--- config.mk ---
export PLATFORM = ihp-sg13g2
export DESIGN_NAME = video_timing_gen
export DESIGN_NICKNAME = d
export VERILOG_FILES = /design/src/rtl/video_timing_gen.sv
export SDC_FILE = /design/constraint.sdc
export NUM_CORES = 1
export LEC_CHECK = 0
export BUFFER_PORTS_ARGS = -buffer_cell sg13g2_buf_2
export CAP_MARGIN = 20
export CORE_UTILIZATION = 60
export CTS_CLUSTER_DIAMETER = 150
export DETAILED_ROUTE_END_ITERATION = 10
export GPL_ROUTABILITY_DRIVEN = 0
export PLACE_DENSITY = 0.86
export SLEW_MARGIN = 10
export SYNTH_ARGS = -nofsm -noshare
export SYNTH_HDL_FRONTEND = slang
export SYNTH_SLANG_ARGS = --single-unit
--- constraint.sdc ---
create_clock -name clk -period 4.6 [get_ports clk]
set_clock_uncertainty 0.2 [all_clocks]
set_input_delay 0.69 -clock clk [delete_from_list [all_inputs] [get_ports clk]]
set_output_delay 0.69 -clock clk [all_outputs]
set_load 0.02 [all_outputs]
--- src/rtl/video_timing_gen.sv ---
`default_nettype none
// ============================================================================
// Module      : video_timing_gen
// Description : Raster timing generator (pixel strobe, blanking, sync, x/y).
// Revision    : 1.0 - initial release
// ============================================================================
module video_timing_gen #(
  parameter int   CE_DIV   = 4,
  parameter int   H_ACTIVE = 320,
  parameter int   H_FP     = 16,
  parameter int   H_SYNC   = 32,
  parameter int   H_BP     = 32,
  parameter int   V_ACTIVE = 240,
  parameter int   V_FP     = 4,
  parameter int   V_SYNC   = 4,
  parameter int   V_BP     = 14,
  parameter logic HS_POL   = 1'b1,
  parameter logic VS_POL   = 1'b1
) (
  input  logic        clk,
  input  logic        reset_n,
  input  logic        enable,
  output logic        CE_PIXEL,
  output logic        HBLANK,
  output logic        VBLANK,
  output logic        HSYNC,
  output logic        VSYNC,
  output logic [11:0] x,
  output logic [11:0] y,
  output logic        frame_start
);

  localparam int c_h_total = H_ACTIVE + H_FP + H_SYNC + H_BP;
  localparam int c_v_total = V_ACTIVE + V_FP + V_SYNC + V_BP;

  localparam logic [3:0]  c_ce_last  = 4'(CE_DIV - 1);
  localparam logic [11:0] c_h_last   = 12'(c_h_total - 1);
  localparam logic [11:0] c_v_last   = 12'(c_v_total - 1);
  localparam logic [12:0] c_h_active = 13'(H_ACTIVE);
  localparam logic [12:0] c_hs_start = 13'(H_ACTIVE + H_FP);
  localparam logic [12:0] c_hs_end   = 13'(H_ACTIVE + H_FP + H_SYNC);
  localparam logic [12:0] c_v_active = 13'(V_ACTIVE);
  localparam logic [12:0] c_vs_start = 13'(V_ACTIVE + V_FP);
  localparam logic [12:0] c_vs_end   = 13'(V_ACTIVE + V_FP + V_SYNC);

  if (CE_DIV < 1 || CE_DIV > 16) begin : g_bad_ce_div
    $error("video_timing_gen: CE_DIV must be 1..16");
  end
  if (c_h_total < 2 || c_h_total > 4096) begin : g_bad_h_total
    $error("video_timing_gen: horizontal total must be 2..4096");
  end
  if (c_v_total < 2 || c_v_total > 4096) begin : g_bad_v_total
    $error("video_timing_gen: vertical total must be 2..4096");
  end
  if (H_ACTIVE < 1 || H_SYNC < 1 || H_FP < 0 || H_BP < 0) begin : g_bad_h_region
    $error("video_timing_gen: illegal horizontal region size");
  end
  if (V_ACTIVE < 1 || V_SYNC < 1 || V_FP < 0 || V_BP < 0) begin : g_bad_v_region
    $error("video_timing_gen: illegal vertical region size");
  end

  typedef enum logic [0:0] {
    S_IDLE = 1'b0,
    S_RUN  = 1'b1
  } state_t;

  state_t      r_state;
  state_t      w_state_nxt;
  logic [3:0]  r_ce_cnt;
  logic [3:0]  w_ce_nxt;
  logic [11:0] r_h_cnt;
  logic [11:0] w_h_nxt;
  logic [11:0] r_v_cnt;
  logic [11:0] w_v_nxt;

  logic        w_run_nxt;
  logic [12:0] w_h_ext;
  logic [12:0] w_v_ext;
  logic        w_ce_pixel_nxt;
  logic        w_hblank_nxt;
  logic        w_vblank_nxt;
  logic        w_hsync_nxt;
  logic        w_vsync_nxt;
  logic        w_frame_start_nxt;

  always_ff @(posedge clk or negedge reset_n) begin
    if (!reset_n) begin
      r_state  <= S_IDLE;
      r_ce_cnt <= '0;
      r_h_cnt  <= '0;
      r_v_cnt  <= '0;
    end else begin
      r_state  <= w_state_nxt;
      r_ce_cnt <= w_ce_nxt;
      r_h_cnt  <= w_h_nxt;
      r_v_cnt  <= w_v_nxt;
    end
  end

  // The first enabled cycle holds (0,0,0); counting starts on the cycle after.
  always_comb begin
    w_state_nxt = r_state;
    w_ce_nxt    = r_ce_cnt;
    w_h_nxt     = r_h_cnt;
    w_v_nxt     = r_v_cnt;
    case (r_state)
      S_IDLE: begin
        w_ce_nxt = '0;
        w_h_nxt  = '0;
        w_v_nxt  = '0;
        if (enable) begin
          w_state_nxt = S_RUN;
        end
      end
      S_RUN: begin
        if (!enable) begin
          w_state_nxt = S_IDLE;
          w_ce_nxt    = '0;
          w_h_nxt     = '0;
          w_v_nxt     = '0;
        end else if (r_ce_cnt == c_ce_last) begin
          w_ce_nxt = '0;
          if (r_h_cnt == c_h_last) begin
            w_h_nxt = '0;
            w_v_nxt = (r_v_cnt == c_v_last) ? 12'd0 : r_v_cnt + 12'd1;
          end else begin
            w_h_nxt = r_h_cnt + 12'd1;
          end
        end else begin
          w_ce_nxt = r_ce_cnt + 4'd1;
        end
      end
      default: begin
        w_state_nxt = S_IDLE;
        w_ce_nxt    = '0;
        w_h_nxt     = '0;
        w_v_nxt     = '0;
      end
    endcase
  end

  // Outputs decode the next counter values so the registered flags line up
  // with the x/y registered alongside them.
  always_comb begin
    w_run_nxt         = (w_state_nxt == S_RUN);
    w_h_ext           = {1'b0, w_h_nxt};
    w_v_ext           = {1'b0, w_v_nxt};
    w_ce_pixel_nxt    = w_run_nxt && (w_ce_nxt == c_ce_last);
    w_hblank_nxt      = !w_run_nxt || (w_h_ext >= c_h_active);
    w_vblank_nxt      = !w_run_nxt || (w_v_ext >= c_v_active);
    w_hsync_nxt       = w_run_nxt && (w_h_ext >= c_hs_start) && (w_h_ext < c_hs_end);
    w_vsync_nxt       = w_run_nxt && (w_v_ext >= c_vs_start) && (w_v_ext < c_vs_end);
    w_frame_start_nxt = w_ce_pixel_nxt && (w_h_nxt == 12'd0) && (w_v_nxt == 12'd0);
  end

  always_ff @(posedge clk or negedge reset_n) begin
    if (!reset_n) begin
      CE_PIXEL    <= 1'b0;
      HBLANK      <= 1'b1;
      VBLANK      <= 1'b1;
      HSYNC       <= ~HS_POL;
      VSYNC       <= ~VS_POL;
      x           <= '0;
      y           <= '0;
      frame_start <= 1'b0;
    end else begin
      CE_PIXEL    <= w_ce_pixel_nxt;
      HBLANK      <= w_hblank_nxt;
      VBLANK      <= w_vblank_nxt;
      HSYNC       <= w_hsync_nxt ? HS_POL : ~HS_POL;
      VSYNC       <= w_vsync_nxt ? VS_POL : ~VS_POL;
      x           <= w_h_nxt;
      y           <= w_v_nxt;
      frame_start <= w_frame_start_nxt;
    end
  end

endmodule
`default_nettype wire

==> results of run 1 <==
==> cells in the final DEF, fill, tap and decap left out, drive strengths merged <==
master | Yosys | layout
buf | 3 | 50
dfrbpq | 35 | 35
nor2 | 23 | 23
inv | 11 | 16
xnor2 | 14 | 14
and2 | 12 | 12
nand2 | 11 | 11
nand4 | 10 | 10
xor2 | 10 | 10
nor3 | 10 | 10
nand3 | 9 | 9
nor4 | 9 | 9
a21oi | 7 | 7
o21ai | 5 | 5
and3 | 5 | 5
and4 | 5 | 5
nand2b | 4 | 4
a21o | 3 | 3
or3 | 2 | 2
a221oi | 2 | 2
or2 | 2 | 2
nor2b | 1 | 1
nand3b | 1 | 1
or4 | 1 | 1
==> cell type report <==
cell class	instances	area [um2]	area share (%)
sequential	35	1710	44.3
inverter	11	59.9	1.55
multi-input combinational	146	1580	40.9
clock buffer	9	131	3.38
clock inverter	5	27.2	0.703
timing repair buffer	41	356	9.19
==> cell families after synthesis <==
logic type	Yosys count	synth area share [%]
AND/OR/NAND/NOR	105	31.1
flip-flops	35	50.7
XOR/XNOR	24	10.3
AO/OA/AOI/OAI	17	5.37
buffers and inverters	14	2.47
==> worst paths after layout <==
check                            start          end  slack, ns  cells after the start
min reg2reg                r_ce_cnt[0]  r_ce_cnt[0]       0.14                      1
max in group asynchronous      reset_n         y[7]       3.22                      3
max reg2reg                       x[2]  frame_start       2.65                      7
min in group asynchronous      reset_n         x[6]       0.48                      1
max                             enable  frame_start       2.63                     10
min                        r_ce_cnt[0]  r_ce_cnt[0]       0.14                      1
==> cells in the mapped netlist (all sizes together), types with 7 or more instances <==
cell / count
a21oi: 7
and2: 12
dfrbpq: 35
inv: 11
nand2: 11
nand3: 9
nand4: 10
nor2: 23
nor3: 10
nor4: 9
xnor2: 14
xor2: 10
==> power breakdown <==
group          switching (mW)  internal (mW)
clock                  0.0714         0.0748
combinational         0.00940        0.00346
sequential           0.000885          0.412
==> worst max-delay path, stage by stage <==
cell      delay, ns
buf_2          0.08
nand2_1        0.13
buf_1          0.20
buf_1          0.20
a21oi_1        0.07
o21ai_1        0.05
a21o_1         0.11
nand2b_1       0.08
or4_1          0.18
nor4_2         0.08
==> through the flow <==
| step | instances | setup WS, ns | utilization, % | cell area, um2 | hold slack [ns] |
|---|---|---|---|---|---|
| after global routing | 247 | 2.50 | 72.4 | 3870 | 0.151 |
| after global placement | 233 | 2.47 | 69.5 | 3710 | 0.116 |
| after CTS | 247 | 2.66 | 72.4 | 3870 | 0.133 |
| after detailed placement | 233 | 2.41 | 69.5 | 3710 | 0.118 |
| after floorplan | 195 | 2.76 | - | 3380 | 0.0873 |
| final | 247 | 2.63 | 72.4 | 3870 | 0.137 |
==> flip-flops by register name (all words and copies together) (netlist names) <==
| register | count |
|---|---|
| x | 12 |
| r_state | 1 |
| frame_start | 1 |
| HBLANK | 1 |
| VBLANK | 1 |
| r_ce_cnt | 4 |
| CE_PIXEL | 1 |
| HSYNC | 1 |
| y | 12 |
| VSYNC | 1 |
==> layer usage <==
metal | vias up | global-route usage (%) | routed length (um)
Metal2 | 699 | 18.5 | 3050
Metal1 | 811 | - | -
Metal3 | 50 | 12.0 | 2830
Metal4 | 0 | 0 | 224
Metal5 | - | 0 | 0
==> flow_summary.toml, run 1 <==
[clock_tree]
clk_latency_ns = 0.23
cts_root_buf = "buf_4"
cts_resized = 0
holdBufCountCts = 0
clockBufferDepth = 2
cts_setup_buffers = 0
htreeDepth = 3
cts_sinks = 35
clk_pin_slew_worst_paths_ns = 0.04
numCtsBuffers = 9
tritoncts = "built"

[floorplanning]
core_region_area_um2 = 5340
initial_core_util_pct = 63.3
die_h_um = 110
boundaryPins = 33
die_w_um = 110
num_rows = 19
tapCellCount = 0
dieArea_um2 = 12100

[sta]
hold_viol = 0
tightest_slew_ns = 0.306
fin_setup_tns_ns = 0
layout_min_cycle_time_ns = 1.97
slew_headroom_pct = 87.8
drv_slew = 0
setup_viol = 0
finalCritPeriodShare_pct = 42.9
drv_fanout = 0
fmax_mhz = 507
grt_setup_unrepaired = "no"

[finish]
syn_to_final_growth_pct = 14.5
antenna_cells = 0
fillCellCount = 256
layout-drive-gt1-share_pct = 21.1
finalNetCount = 247

[synthesis]
synth_area_um2 = 3380
ys.flop_type = "dfrbpq_1"
synth.top_cell.area_share_pct = 50.7
yosysSeqAreaShare_pct = 50.7
syn-num-nets = 198
yosysTopAreaCell = "dfrbpq_1"
yosys-top-cells-area = "dfrbpq_1 (51%), xnor2_1 (6.0%), nor2_1 (4.7%), xor2_1 (4.3%), nand4_1 (3.2%)"
netlist_instances = 195
ys_warn_count = 1
synth-seq-cells = 35
syn_avg_cell_area_um2 = 17.3
synth_cell_types = 33

[detailed_routing]
viasPerCell = 6.32
first_iter_violations = 101
drtPass1Iterations = 4
drc_errors = 0
routed_wl_mm = 6.10
routedWlPerCell_um = 24.7
via_count = 1560
ant_nets = 0

[power]
finalPower_uw = 572
ir_worst_vdd_mv = 1.36
powerDensity_nw_per_um2 = 148
power_leakage_nw = 110

[critical_path]
critPathMaxFanout = 8
crit_type = "in2reg"
endpoint_kind = "flip-flop"
cp.required_ns = 4.49
arrival_ns = 1.86
cp-start-kind = "input port"

[global_routing]
grt_first_pass_wirelength_mm = 9.79
grt_antenna_before_repair = 0
grt_max_degree = 9
grt_pass1_vias = 1571
grt_use_total_pct = 7.44
grt.overflow.total = 0

[run_status]
run_status = "finished, final reports clean"

[flow_run]
cap_violations = 0

[min_path]
min_path_type = "reg2reg"

[place]
hpwl_mm = 4.66
portBuffers = 32
Power figures use the tool's default switching activity.
==> run 2, diff against run 1 <==
--- a/config.mk
+++ b/config.mk
@@ -7,11 +7,11 @@
 export LEC_CHECK = 0
 export BUFFER_PORTS_ARGS = -buffer_cell sg13g2_buf_2
 export CAP_MARGIN = 20
-export CORE_UTILIZATION = 60
+export CORE_UTILIZATION = 51
 export CTS_CLUSTER_DIAMETER = 150
 export DETAILED_ROUTE_END_ITERATION = 10
 export GPL_ROUTABILITY_DRIVEN = 0
-export PLACE_DENSITY = 0.86
+export PLACE_DENSITY = 0.78
 export SLEW_MARGIN = 10
 export SYNTH_ARGS = -nofsm -noshare
 export SYNTH_HDL_FRONTEND = slang
==> constraint.sdc (replaced) <==
create_clock -name clk -period 1.6 [get_ports clk]
set_clock_uncertainty 0.2 [all_clocks]
set_input_delay 0.24 -clock clk [delete_from_list [all_inputs] [get_ports clk]]
set_output_delay 0.24 -clock clk [all_outputs]
set_load 0.02 [all_outputs]
==> run 2 against run 1 <==
The run now ends with setup timing unresolved. Via count is 16% higher. Die area up 12%. Power grew to 2.9 times the previous value. Clock power rose to 3.0 times the previous value. Cell area grew 19%. Sequential share of layout area decreased by 6.6 points. Utilization down 0.83 points. Combinational power grew to 3.7 times the previous value. Non-clock buffer count rose by 80. Worst setup slack got worse by 2.7 ns. Register-to-register slack worse by 2.7 ns. Routed wire length increased by 18%. Highest routed layer unchanged.
==> flow_summary.toml, run 2 (synthesis gave the netlist of run 1 again) <==
[global_routing]
grt_pass1_vias = 1841
grt_antenna_before_repair = 0
grt_max_degree = 9
grt_use_total_pct = 7.73
grt_first_pass_wirelength_mm = 11.6
grt.overflow.total = 0

[critical_path]
cp-start-kind = "flip-flop"
crit_type = "reg2reg"
cp.required_ns = 1.50
endpoint_kind = "flip-flop"
critPathMaxFanout = 3
arrival_ns = 1.59

[run_status]
violations = "setup timing"
run_status = "finished with violations"

[floorplanning]
initial_core_util_pct = 52.5
tapCellCount = 0
die_w_um = 116
dieArea_um2 = 13600
num_rows = 21
die_h_um = 116
core_region_area_um2 = 6440
boundaryPins = 33

[min_path]
min_path_type = "in2async"

[finish]
antenna_cells = 0
top_regs = "x x12, y x12, r_ce_cnt x4"
final_util_pct = 71.6
layout-drive-gt1-share_pct = 27.1
finalNetCount = 327
final_cell_mix = "buf_1 (73), buf_2 (46), dfrbpq_1 (23)"
final_common_cell = "buf_1"
syn_to_final_growth_pct = 36.4

[sta]
drv_fanout = 0
drv_slew = 0
slew_headroom_pct = 90.4
hold_viol = 0
fin_ws_ns = -0.0877
finalCritPeriodShare_pct = 105
setup_viol = 3
fmax_mhz = 593
tightest_slew_ns = 0.240
layout_min_cycle_time_ns = 1.69
grt_setup_unrepaired = "yes"

[detailed_routing]
first_iter_violations = 111
viasPerCell = 5.50
via_count = 1811
drc_errors = 0
drtPass1Iterations = 4
routed_wl_mm = 7.19
routedWlPerCell_um = 21.8
ant_nets = 0

[place]
place_ws_ns = -0.110
portBuffers = 32
hpwl_mm = 5.65

[clock_tree]
tritoncts = "built"
clk_latency_ns = 0.23
numCtsBuffers = 9
clk_pin_slew_worst_paths_ns = 0.05
htreeDepth = 3
cts_sinks = 35
clockBufferDepth = 2
cts_root_buf = "buf_4"

[power]
powerDensity_nw_per_um2 = 364
ir_worst_vdd_mv = 3.19
power_leakage_nw = 140

[flow_run]
cap_violations = 0
## run 2: cell count changes in the layout (fill, tap and decap cells not counted), moves of 12 or more
cell      delta
buf_1       +64
buf_2       +14
dfrbpq_1    -12
dfrbpq_2    +12
## run 2: path summary, 6_finish.rpt
path,slack [ns],cells after the start,from,to
setup / recovery,-0.09,8,x[10],frame_start
hold / removal,0.07,1,reset_n,y[3]
setup reg to reg,-0.09,8,x[10],frame_start
hold reg to reg,0.17,2,y[11],y[11]
max in group asynchronous,0.84,2,reset_n,x[1]
min in group clk,0.13,4,enable,r_ce_cnt[0]
## run 2: timing repair
action                                  4_1_cts  5_1_grt
hold buffers                                  1        0
cloned                                        0        0
endpoints found under the setup margin        3        7
setup buffers                                 9        1
gates resized for setup                       6        8
pin swaps                                    16        6
endpoints found under the hold margin         3        0
## run 2: metrics by stage
step	total power [mW]	std cells	hold slack, ns	area, um2	TNS (ns)
final	1.68	329	0.0675	4610	-0.218
after floorplan	1.22	195	0.0722	3400	-0.0438
after CTS	1.69	329	0.0578	4580	-0.0395
after global placement	1.25	303	0.158	4290	-0.248
after detailed placement	1.25	303	0.159	4290	-0.283
after global routing	1.73	329	0.0521	4610	-0.627
## run 2: routing by layer
metal | track usage, % | routed length [um] | vias up
Metal3 | 12.1 | 3200 | 50
Metal2 | 19.5 | 3720 | 784
Metal1 | - | - | 977
Metal5 | 0 | 0 | -
Metal4 | 0.246 | 265 | 0
## run 2: power by group
part,total [mW],internal [mW],switching [mW]
sequential,1.19,1.19,0.00183
clock,0.442,0.229,0.213
combinational,0.0474,0.0156,0.0317
## run 2: final cells by class
type / instances / area (um2)
clock buffer: 11 / 145
clock inverter: 5 / 27.2
fill: 320 / 1830
inverter: 11 / 59.9
multi-input combinational: 146 / 1630
sequential: 35 / 1740
timing repair buffer: 121 / 1010
## run 2: worst max-delay path, stage by stage, from the launching register on
cell and delay, ns:
dfrbpq_2 0.19, or3_1 0.20, buf_1 0.10, nor4_2 0.11, and4_2 0.21, nand4_1 0.10, a221oi_1 0.23, nand2b_2 0.10
nor4_2 0.14
